### src/rtl/energy_pkg.sv
// Shared types and default constants for the energy-manager input path.
package energy_pkg;

   typedef enum logic [1:0] {
      Z_IDLE = 2'd0,
      Z_LOW  = 2'd1,
      Z_HIGH = 2'd2
   } demand_zone_e;

   typedef enum logic {
      HS_ACCEPT = 1'b0,
      HS_EVAL   = 1'b1
   } hs_state_e;

   localparam int DEF_ADC_W          = 12;
   localparam int DEF_LOW_TH         = 2248;
   localparam int DEF_HIGH_TH        = 3400;
   localparam int DEF_HYST           = 64;
   localparam int DEF_STABLE_SAMPLES = 4;
   localparam int DEF_DEB_CYCLES     = 50000;

   // {high, low, idle}; unused encoding decodes to idle so the output stays one-hot
   function automatic logic [2:0] zone_onehot(input demand_zone_e z);
      case (z)
         Z_LOW:   return 3'b010;
         Z_HIGH:  return 3'b100;
         default: return 3'b001;
      endcase
   endfunction

endpackage

### src/rtl/btn_debounce.sv
// Two-flop synchronizer followed by a hold-time debounce counter.
module btn_debounce #(
   parameter int DEB_CYCLES = 50000
) (
   input  logic clk,
   input  logic reset_n,
   input  logic btn_n,
   output logic level
);

   localparam int CW = (DEB_CYCLES < 2) ? 1 : $clog2(DEB_CYCLES + 1);

   logic          sync1_q, sync2_q;
   logic          level_q, level_d;
   logic [CW-1:0] cnt_q, cnt_d;

   always_comb begin
      level_d = level_q;
      cnt_d   = '0;
      if (sync2_q != level_q) begin
         if (cnt_q == CW'(DEB_CYCLES - 1)) begin
            level_d = sync2_q;
         end else begin
            cnt_d = cnt_q + 1'b1;
         end
      end
   end

   always_ff @(posedge clk or negedge reset_n) begin
      if (!reset_n) begin
         sync1_q <= 1'b1;
         sync2_q <= 1'b1;
         level_q <= 1'b1;
         cnt_q   <= '0;
      end else begin
         sync1_q <= btn_n;
         sync2_q <= sync1_q;
         level_q <= level_d;
         cnt_q   <= cnt_d;
      end
   end

   assign level = level_q;

endmodule

### src/rtl/demand_encoder.sv
// Joystick zone classifier with hysteresis and confirmation, plus debounced
// brake / battery buttons feeding the energy manager.
module demand_encoder
   import energy_pkg::*;
#(
   parameter int ADC_W          = DEF_ADC_W,
   parameter int LOW_TH         = DEF_LOW_TH,
   parameter int HIGH_TH        = DEF_HIGH_TH,
   parameter int HYST           = DEF_HYST,
   parameter int STABLE_SAMPLES = DEF_STABLE_SAMPLES,
   parameter int DEB_CYCLES     = DEF_DEB_CYCLES
) (
   input  logic             clk,
   input  logic             reset_n,
   input  logic             adc_valid,
   output logic             adc_ready,
   input  logic [ADC_W-1:0] adc_data,
   input  logic             btn_a_n,
   input  logic             btn_b_n,
   output logic             p_demand_low,
   output logic             p_demand_high,
   output logic             p_idle,
   output logic             is_braking,
   output logic             battery_button,
   output logic             demand_changed
);

   if (!(LOW_TH >= HYST && HIGH_TH + HYST <= (1 << ADC_W) - 1 &&
         LOW_TH + HYST < HIGH_TH - HYST && STABLE_SAMPLES >= 1 && DEB_CYCLES >= 1)) begin : g_bad_params
      $error("demand_encoder: illegal threshold/hysteresis parameters");
   end

   localparam int CW = (STABLE_SAMPLES < 2) ? 1 : $clog2(STABLE_SAMPLES + 1);
   localparam logic [ADC_W:0] LO_UP = (ADC_W + 1)'(LOW_TH + HYST);
   localparam logic [ADC_W:0] LO_DN = (ADC_W + 1)'(LOW_TH - HYST);
   localparam logic [ADC_W:0] HI_UP = (ADC_W + 1)'(HIGH_TH + HYST);
   localparam logic [ADC_W:0] HI_DN = (ADC_W + 1)'(HIGH_TH - HYST);

   hs_state_e        state_q, state_d;
   logic [ADC_W-1:0] sample_q, sample_d;
   demand_zone_e     zone_q, zone_d;
   demand_zone_e     prev_q, prev_d;
   demand_zone_e     cand;
   logic [CW-1:0]    cnt_q, cnt_d, cnt_nxt;
   logic [2:0]       demand_q;
   logic             changed_q, changed_d;
   logic [ADC_W:0]   s;
   logic             btn_a_lvl;

   btn_debounce #(.DEB_CYCLES(DEB_CYCLES)) u_deb_a (
      .clk(clk), .reset_n(reset_n), .btn_n(btn_a_n), .level(btn_a_lvl)
   );

   btn_debounce #(.DEB_CYCLES(DEB_CYCLES)) u_deb_b (
      .clk(clk), .reset_n(reset_n), .btn_n(btn_b_n), .level(battery_button)
   );

   assign is_braking = ~btn_a_lvl;
   assign s          = {1'b0, sample_q};

   // Hysteresis: thresholds to enter a zone sit above those to leave it
   always_comb begin
      cand = zone_q;
      case (zone_q)
         Z_IDLE:  cand = (s >= HI_UP) ? Z_HIGH : (s >= LO_UP) ? Z_LOW : Z_IDLE;
         Z_LOW:   cand = (s >= HI_UP) ? Z_HIGH : (s < LO_DN) ? Z_IDLE : Z_LOW;
         Z_HIGH:  cand = (s < LO_DN) ? Z_IDLE : (s < HI_DN) ? Z_LOW : Z_HIGH;
         default: cand = Z_IDLE;
      endcase
   end

   always_comb begin
      state_d   = state_q;
      sample_d  = sample_q;
      zone_d    = zone_q;
      prev_d    = prev_q;
      cnt_d     = cnt_q;
      cnt_nxt   = '0;
      changed_d = 1'b0;
      case (state_q)
         HS_ACCEPT: begin
            if (adc_valid) begin
               sample_d = adc_data;
               state_d  = HS_EVAL;
            end
         end
         default: begin
            state_d = HS_ACCEPT;
            prev_d  = cand;
            // Brake interlock blocks any upward progress but lets demand fall
            if (cand == zone_q || (is_braking && cand > zone_q)) cnt_nxt = '0;
            else if (cand != prev_q)                              cnt_nxt = CW'(1);
            else                                                  cnt_nxt = cnt_q + 1'b1;
            if (cnt_nxt == CW'(STABLE_SAMPLES)) begin
               zone_d    = cand;
               cnt_d     = '0;
               changed_d = 1'b1;
            end else begin
               cnt_d = cnt_nxt;
            end
         end
      endcase
   end

   always_ff @(posedge clk or negedge reset_n) begin
      if (!reset_n) begin
         state_q   <= HS_ACCEPT;
         sample_q  <= '0;
         zone_q    <= Z_IDLE;
         prev_q    <= Z_IDLE;
         cnt_q     <= '0;
         demand_q  <= 3'b001;
         changed_q <= 1'b0;
      end else begin
         state_q   <= state_d;
         sample_q  <= sample_d;
         zone_q    <= zone_d;
         prev_q    <= prev_d;
         cnt_q     <= cnt_d;
         demand_q  <= zone_onehot(zone_d);
         changed_q <= changed_d;
      end
   end

   assign adc_ready      = (state_q == HS_ACCEPT);
   assign p_idle         = demand_q[0];
   assign p_demand_low   = demand_q[1];
   assign p_demand_high  = demand_q[2];
   assign demand_changed = changed_q;

endmodule

### config.mk
export PLATFORM = asap7
export DESIGN_NAME = demand_encoder
export DESIGN_NICKNAME = d
export VERILOG_FILES = /design/src/rtl/energy_pkg.sv /design/src/rtl/btn_debounce.sv /design/src/rtl/demand_encoder.sv
export SDC_FILE = /design/constraint.sdc
export NUM_CORES = 1
export LEC_CHECK = 0
export BUFFER_PORTS_ARGS = -buffer_cell BUFx4_ASAP7_75t_R
export CAP_MARGIN = 20
export CORE_AREA = 3 3 13.5 13.7
export CORNER = TC
export CTS_CLUSTER_DIAMETER = 25
export DETAILED_ROUTE_END_ITERATION = 10
export DIE_AREA = 0 0 16.5 16.7
export PLACE_DENSITY = 0.69
export SKIP_CTS_REPAIR_TIMING = 1
export SYNTH_ARGS = -nofsm -noshare
export SYNTH_HDL_FRONTEND = slang
export SYNTH_SLANG_ARGS = --single-unit
### constraint.sdc
# times in ps, capacitances in fF
create_clock -name clk -period 390 [get_ports clk]
set_input_delay 19.5 -clock clk [delete_from_list [all_inputs] [get_ports clk]]
set_output_delay 19.5 -clock clk [all_outputs]
set_load 2 [all_outputs]
==> metrics.txt, run 1 <==
layout cell share with drive strength beyond 1=0.326; largest area contributor in the netlist=DFFASRHQNx1; WP data arrival=415 ps; Starting Density=0.402; IO Pins=24; Synth top area share=0.517; nets=421; Clock Power Share=0.386; # H-tree levels=3; CTS Buf Count=9; Netlist cell types=30; part of the Yosys area used for sequential elements=0.517; IO buf count=20; flop2flop setup slack=20 ps; Cells after Synth=283; most common cell in the netlist=DFFASRHQNx1; placed cell count=442; status=finished, final reports clean; final cell count without fillers=484; Period minus WS final=370 ps; via count=2,873; clk root buf=BUFx2; worst-case clock buffer depth=2; DR vias/cell=5.94; Max-Cap Viols=0; Seq pwr share=0.420; Final Hold Fails=0; sw frac=0.325; Yosys warnings=1; drt first-iter violations=45; pre-CTS setup slack=26.1 ps; diode count=0; final max-slew violation count=0; most used flip-flop cell after synthesis=DFFASRHQNx1; CP max stage cell=DFFASRHQNx1; synthesized area per cell=0.153 um^2; dpl hpwl=496 um; flops & latches, synth=59; Worst Slack Setup Final=20.3 ps; DIE AREA=276 um^2; fmax=2700 MHz; Startpoint Class=register; Worst-Skew Late Latency=61 ps; row count=38; clock sinks=59; kind of critical path=reg -> reg; setup TNS=0 ps; overall global routing resource usage=0.0314; synth top area cells=DFFASRHQNx1, NAND2x1, AND3x1; RSZ-0062 raised after global routing=no; CP Capture Type=register; Post-Syn Area=43.2 um^2; Pre-antenna DRT Iters=2; worst path required time=435 ps; routed length per instance=1.45 um; CTS tree=done; Post-synth top cells=DFFASRHQNx1, NAND2x1, INVx1; DRC Markers=0; cell repeated most along the worst path=OR5x1; RePlAce Congestion=0.513; M4 wire length=87 um; WL M3=322 um; crit-path cells=OR5x1 -> OR4x1 -> OR3x1 -> OR2x2 -> OR5x1 -> XOR2x2 -> AND2x2; Gate power share=0.194; clock slew at the register clock pins of the worst setup and hold paths=28 ps; period utilisation layout=0.948; Max VDD drop=2.51 mV; DRT Wirelength=703 um; CP max stage delay=72 ps; Final Setup Violations=0; Psw=99.2 uW; Hold WC Path Type=in -> async; Synth-to-Final Area Change=24.8%; first-pass GRT wire length=1150 um; clk_skew=5.07 ps; CORE AREA=107 um^2; Int Pwr=206 uW; LEAKAGE=0.0379 uW; Worst-Margin Slew=122 ps; die width=16.5 um; PD cells=5650 nW/um^2; Remaining Overflow, GRT=0; Async SR Flop Fraction=1.00; critical path fanouts, max=6; M2 WL=280 um; pin count of the biggest net entering global routing=60; Die Height=16.7 um; Max transition margin=0.619; # fillers=529; vias in the first global route=2,551; Final ANT Viol Nets=0
==> area by class of cell <==
cell class / count / area (um^2) / area share
Tap cell: 76 / 2.22 / 0.0411
Multi-Input combinational cell: 188 / 19.0 / 0.353
Timing Repair Buffer: 60 / 5.15 / 0.0954
Clock buffer: 14 / 1.36 / 0.0251
Clock inverter: 1 / 0.0729 / 0.00135
Sequential cell: 59 / 22.4 / 0.414
Tie cell: 59 / 2.58 / 0.0478
Inverter: 27 / 1.18 / 0.0219
==> flip-flops by register name, summed over array words and instances (netlist names) <==
| name | cells |
|---|---|
| cnt_q | 3 |
| demand_changed | 1 |
| demand_q | 3 |
| prev_q | 2 |
| sample_q | 9 |
| state_q | 1 |
| u_deb_a.cnt_q | 16 |
| u_deb_a.level | 1 |
| u_deb_a.sync1_q | 1 |
| u_deb_a.sync2_q | 1 |
| u_deb_b.cnt_q | 16 |
| u_deb_b.level | 1 |
| u_deb_b.sync1_q | 1 |
| u_deb_b.sync2_q | 1 |
| zone_q | 2 |
==> power groups by stage <==
stage | logic, uW | registers, uW | clock network [uW]
6_report | 59.0 | 128 | 118
5_1_grt | 62.6 | 129 | 126
4_1_cts | 54.5 | 128 | 120
3_5_place_dp | 54.4 | 132 | 0
3_3_place_gp | 53.8 | 132 | 0
2_1_floorplan | 42.4 | 130 | 0
==> final timing paths <==
path | from | to | depth (start not counted)
worst max-delay path | u_deb_a.cnt_q[2] | u_deb_a.cnt_q[15] | 7
worst min-delay path | reset_n | cnt_q[0] | 3
worst max register to register | u_deb_a.cnt_q[2] | u_deb_a.cnt_q[15] | 7
worst min register to register | u_deb_a.sync1_q | u_deb_a.sync2_q | 1
max in group asynchronous | reset_n | u_deb_b.cnt_q[5] | 4
min in group clk | adc_data[9] | sample_q[9] | 5
==> critical path: cells and delay by family, from the launching register on <==
kind,cells,cell delay (ps)
simple gates,6,244
xor+xnor,1,37
flops,1,72
==> per-layer routing <==
layer  up-vias  global-route usage  part of all wire
M1        1152                   -                 -
M2        1602              0.0707              0.40
M3         107              0.0535              0.46
M4          12              0.0253              0.12
M5           0             0.00598             0.017
M6           0                   0                 0
M7           -                   0                 0
==> cell families (layout without fill, tap and decap cells) <==
group,after synthesis,count (layout),synth area share
XOR/XNOR,10,10,0.0371
other,1,59,0.00101
AO/OA/AOI/OAI,52,52,0.138
AND/OR/NAND/NOR,126,126,0.265
flip-flops,59,59,0.517
buffers and inverters,35,102,0.0411
==> cell usage in the layout, fill, tap and decap left out, types with 2 or more instances in the layout <==
cell	instances
OAI22x1	2
AOI211x1	2
AO21x1	16
OR3x1	10
AND2x2	16
BUFx2	38
BUFx3	13
OR5x1	4
OR4x1	11
OA211x2	5
XOR2x2	10
OR2x2	13
AND4x1	4
BUFx4	20
AOI21x1	2
OAI21x1	8
NOR2x1	9
OA21x2	11
NAND2x1	30
BUFx8	2
AND3x1	26
TIEHIx1	59
INVx1	27
DFFASRHQNx1	59
AND5x1	2
==> per-stage QoR <==
step,cell area [um^2],hold WS (ps),utilization,power [uW]
finish,54.0,4.75,0.502,305
global route,54.0,2.69,0.502,317
CTS,52.0,-41.1,0.484,303
detailed placement,50.6,32.1,0.470,186
global placement,50.6,32.1,0.470,186
floorplan,45.8,-7.17,-,172
(Power assumes the default switching activity.)
==> run 2, diff against run 1 <==
Settings changed: CORE_AREA 3 3 13.5 13.7 to 3 3 14.3 14.5, DIE_AREA 0 0 16.5 16.7 to 0 0 17.3 17.5, PLACE_DENSITY 0.69 to 0.63.
==> run 2 against run 1 <==
Effect of this change:
- largest cell class unchanged
- final cell count up 0.83%
- sequential power about the same
- worst hold slack worse by 13 ps
- largest power group is now clock
- the flow now finishes with violations (negative hold slack)
- register-to-register slack about the same
- core utilization down 6.6 points
- maximum frequency about the same
- first-iteration DRC count up 69%
- power up 7.0%
==> metrics.txt, run 2 (same netlist as run 1, synthesis figures left out) <==
CORE AREA=124 um^2; Worst-Skew Late Latency=62 ps; overall global routing resource usage=0.0302; final max-slew violation count=0; pin count of the biggest net entering global routing=60; Remaining Overflow, GRT=0; first-pass GRT wire length=1220 um; Hold Worst Slack=-8.53 ps; RR Startpoint=u_deb_a.cnt_q[2]; Max-Cap Viols=0; worst-case clock buffer depth=2; commonest cells after routing, fill and taps aside=DFFASRHQNx1, TIEHIx1, NAND2x1, BUFx4, INVx1; dpl hpwl=521 um; clk_skew=3.81 ps; clk root buf=BUFx4; CTS tree=done; RSZ-0062 raised after global routing=no; Pre-antenna DRT Iters=2; CP top delay family=simple AND/OR/NAND/NOR gates; Starting Density=0.348; layout cell share with drive strength beyond 1=0.323; # fillers=636; Final ANT Viol Nets=0; # H-tree levels=3; flop2flop setup slack=20 ps; Max transition margin=0.466; clock slew at the register clock pins of the worst setup and hold paths=21 ps; LEAKAGE=0.0382 uW; r2r worst-path depth=7; die width=17.3 um; diode count=0; CTS Buf Count=9; critical path fanouts, max=6; CP max stage delay=71 ps; DIE AREA=303 um^2; WP data arrival=416 ps; routed length per instance=1.52 um; worst path required time=436 ps; period utilisation layout=0.949; crit-path cells=OR5x1 -> OR4x1 -> OR3x1 -> OR2x2 -> OR5x1 -> XOR2x2 -> AND2x2; Period minus WS final=370 ps; via count=2,929; DRT Wirelength=742 um; Startpoint Class=register; DR vias/cell=6.00; largest registers=u_deb_a.cnt_q: 16 flops, u_deb_b.cnt_q: 16 flops, sample_q: 9 flops; nets=418; Final Hold Fails=11; row count=41; IO buf count=20; Final Setup Violations=0; clock sinks=59; Worst-Margin Slew=171 ps; failing checks=negative hold slack; fmax=2700 MHz; CP max stage cell=DFFASRHQNx1; Bufs and invs on worst path=0; Seq. cell area=22.4 um^2; IO Pins=24; Synth-to-Final Area Change=25.4%; Die Height=17.5 um; Core Util, Final=0.436; total power=326 uW; cell repeated most along the worst path=OR5x1; vias in the first global route=2,647; Multi-input gate area=19.0 um^2; setup TNS=0 ps; PD cells=6020 nW/um^2; drt first-iter violations=76; status=complete, but fails checks; RePlAce Congestion=0.512; CP Capture Type=register; DRC Markers=0; Design Area, Final=54.2 um^2; end of the worst register-to-register path=u_deb_a.cnt_q[15]; DP Area=50.7 um^2; Hold WC Path Type=in -> async; kind of critical path=reg -> reg; Max VDD drop=1.99 mV
-- run 2: cell count changes in the layout (fill, tap and decap cells not counted), sizes merged --
cell  before  now
BUF       74   68
INV       28   32
-- run 2: worst register-to-register path: cells and delay by family, from the launching register on --
| family | cells | stage delay (ps) |
|---|---|---|
| DFF | 1 | 71 |
| xor gates and xnor gates | 1 | 37 |
| and+or+nand+nor | 6 | 247 |
-- run 2: final cells by class --
class,count,area share
multi-input cells,188,0.351
clock inverters,5,0.00780
repair buffers,57,0.0909
well taps,82,0.0441
inverters,27,0.0218
clock buffers,11,0.0239
tie cells,59,0.0476
flip-flops and latches,59,0.413
-- run 2: worst max path at each step --
stage / startpoint / depth (start not counted) / to / slack, ps
after floorplan: u_deb_b.cnt_q[0] / 7 / u_deb_b.cnt_q[15] / 5
after global placement: sample_q[11] / 7 / demand_q[0] / 24
after detailed placement: u_deb_a.cnt_q[2] / 7 / u_deb_a.cnt_q[15] / 24
after CTS: u_deb_a.cnt_q[2] / 7 / u_deb_a.cnt_q[15] / 19
after global routing: sample_q[11] / 7 / zone_q[0] / 8
final: u_deb_a.cnt_q[2] / 7 / u_deb_a.cnt_q[15] / 20
-- run 2: power by group --
| part | switching, uW | total [uW] | internal [uW] | leakage (uW) |
|---|---|---|---|---|
| clock | 72.3 | 139 | 66.6 | 0.00211 |
| sequential | 7.68 | 128 | 121 | 0.00900 |
| combinational | 30.6 | 58.9 | 28.3 | 0.0271 |
-- run 2: routing by layer --
layer | GRT usage | wire, um
M2 | 0.0677 | 314
M4 | 0.0147 | 64
M7 | 0 | 0
M5 | 0.0124 | 27
M3 | 0.0539 | 336
M6 | 0 | 0
-- run 2: per-stage QoR --
step           instances  setup WS [ps]
6_report             488           19.9
2_1_floorplan        341           4.64
5_1_grt              488           7.58
3_5_place_dp         448           23.9
4_1_cts              464           19.2
3_3_place_gp         448           23.7
==> run 3, diff against run 2 <==
Settings changed: REMOVE_ABC_BUFFERS set to 1.
==> run 3 against run 2 <==
Effect of this change:
- sequential share of layout area is 0.17 points lower
- critical path depth unchanged
- via count shrank 1.3%
- critical path type unchanged
- worst setup slack got worse by 0.70 ps
- power decreased by 0.51%
- the flow now finishes without violations
- critical endpoint unchanged
- final cell count up 0.61%
- combinational power rose by 2%
- register-to-register slack about the same
- die area unchanged
- largest power group unchanged
- worst hold slack improved by 15 ps
==> metrics.txt, run 3 (same netlist as run 1, synthesis figures left out) <==
status=finished, final reports clean; overall global routing resource usage=0.0298; Period minus WS final=371 ps; LEAKAGE=0.0384 uW; Starting Density=0.348; CP max stage cell=DFFASRHQNx1; RePlAce Congestion=0.510; DRC Markers=0; Max-Cap Viols=0; Final Setup Violations=0; IO buf count=20; clk root buf=BUFx4; vias in the first global route=2,562; via count=2,891; Max transition margin=0.502; IO Pins=24; dpl hpwl=521 um; Worst-Skew Late Latency=61 ps; die width=17.3 um; kind of critical path=reg -> reg; RSZ-0062 raised after global routing=no; Final Hold Fails=0; largest registers=u_deb_a.cnt_q: 16 flops, u_deb_b.cnt_q: 16 flops, sample_q: 9 flops; Hold WC Path Type=in -> reg; CP max stage delay=70 ps; Synth-to-Final Area Change=25.9%; pre-CTS setup slack=24.0 ps; DR vias/cell=5.89; commonest cells after routing, fill and taps aside=DFFASRHQNx1, TIEHIx1, NAND2x1, BUFx4, BUFx2; routed length per instance=1.48 um; cell repeated most along the worst path=OR5x1; DRT Wirelength=728 um; Die Height=17.5 um; clock slew at the register clock pins of the worst setup and hold paths=20 ps; layout cell share with drive strength beyond 1=0.328; Remaining Overflow, GRT=0; Startpoint Class=register; nets=421; final max-slew violation count=0; setup TNS=0 ps; worst path required time=433 ps; Pre-antenna DRT Iters=4; diode count=0; drt first-iter violations=113; CTS Buf Count=9; CP top delay family=simple AND/OR/NAND/NOR gates; row count=41; CP Capture Type=register; # H-tree levels=3; Bufs and invs on worst path=0; fmax=2700 MHz; critical path fanouts, max=6; DIE AREA=303 um^2; WP data arrival=414 ps; clock sinks=59; clk_skew=3.49 ps; crit-path cells=OR5x1 -> OR4x1 -> OR3x1 -> OR2x2 -> OR5x1 -> XOR2x2 -> AND2x2; Worst Slack Setup Final=19.2 ps; Max VDD drop=3.01 mV; first-pass GRT wire length=1200 um; worst-case clock buffer depth=2; pin count of the biggest net entering global routing=60; Worst-Margin Slew=159 ps; period utilisation layout=0.951; CORE AREA=124 um^2; Final ANT Viol Nets=0; CTS tree=done; PD cells=5960 nW/um^2
## run 3: cell types whose count changed in the layout (fill, tap and decap cells not counted), sizes merged
cell / before / now
BUF: 68 / 73
INV: 32 / 30
## run 3: area by class of cell
cell class,instances,area [um^2]
Clock buffer,13,1.47
Clock inverter,3,0.233
Fill cell,610,69.9
Inverter,27,1.18
Multi-Input combinational cell,188,19.0
Sequential cell,59,22.4
Tap cell,82,2.39
Tie cell,59,2.58
Timing Repair Buffer,60,5.16
## run 3: path summary, 6_finish.rpt
path                       slack [ps]  depth (start not counted)        startpoint                end
setup / recovery                   19                          7  u_deb_a.cnt_q[2]  u_deb_a.cnt_q[15]
min in group asynchronous           9                          3           reset_n   u_deb_b.cnt_q[1]
max in group asynchronous         296                          3           reset_n    u_deb_a.sync2_q
setup reg to reg                   19                          7  u_deb_a.cnt_q[2]  u_deb_a.cnt_q[15]
hold reg to reg                    47                          1   u_deb_a.sync1_q    u_deb_a.sync2_q
hold / removal                      6                          2         adc_valid            state_q
## run 3: worst reg2reg max path: stages, from the launching register on
cell	delay, ps
DFFASRHQNx1	70
OR5x1	54
OR4x1	43
OR3x1	38
OR2x2	36
OR5x1	56
XOR2x2	37
AND2x2	19
## run 3: report_power, final
part           leakage (uW)  switching, uW  internal [uW]
logic                0.0274           30.7           29.1
registers           0.00900           7.63            121
clock network       0.00208           65.4           70.8
total                0.0384            104            221
## run 3: through the flow
| step | utilization | cell area [um^2] | hold slack (ps) | std cells | power, uW |
|---|---|---|---|---|---|
| global route | 0.438 | 54.4 | 3.44 | 491 | 338 |
| detailed placement | 0.409 | 50.8 | 32.1 | 449 | 187 |
| CTS | 0.422 | 52.5 | -37.7 | 465 | 323 |
| global placement | 0.409 | 50.8 | 32.1 | 449 | 187 |
| floorplan | - | 45.2 | -7.17 | 333 | 170 |
| finish | 0.438 | 54.4 | 6.43 | 491 | 324 |
## run 3: routing by layer
metal | wire, um | global-route usage | vias to the layer above
M1 | - | - | 1153
M2 | 307 | 0.0679 | 1624
M3 | 326 | 0.0498 | 102
M4 | 83 | 0.0212 | 12
M5 | 11 | 0.00833 | 0
M6 | 0 | 0 | 0
M7 | 0 | 0 | -
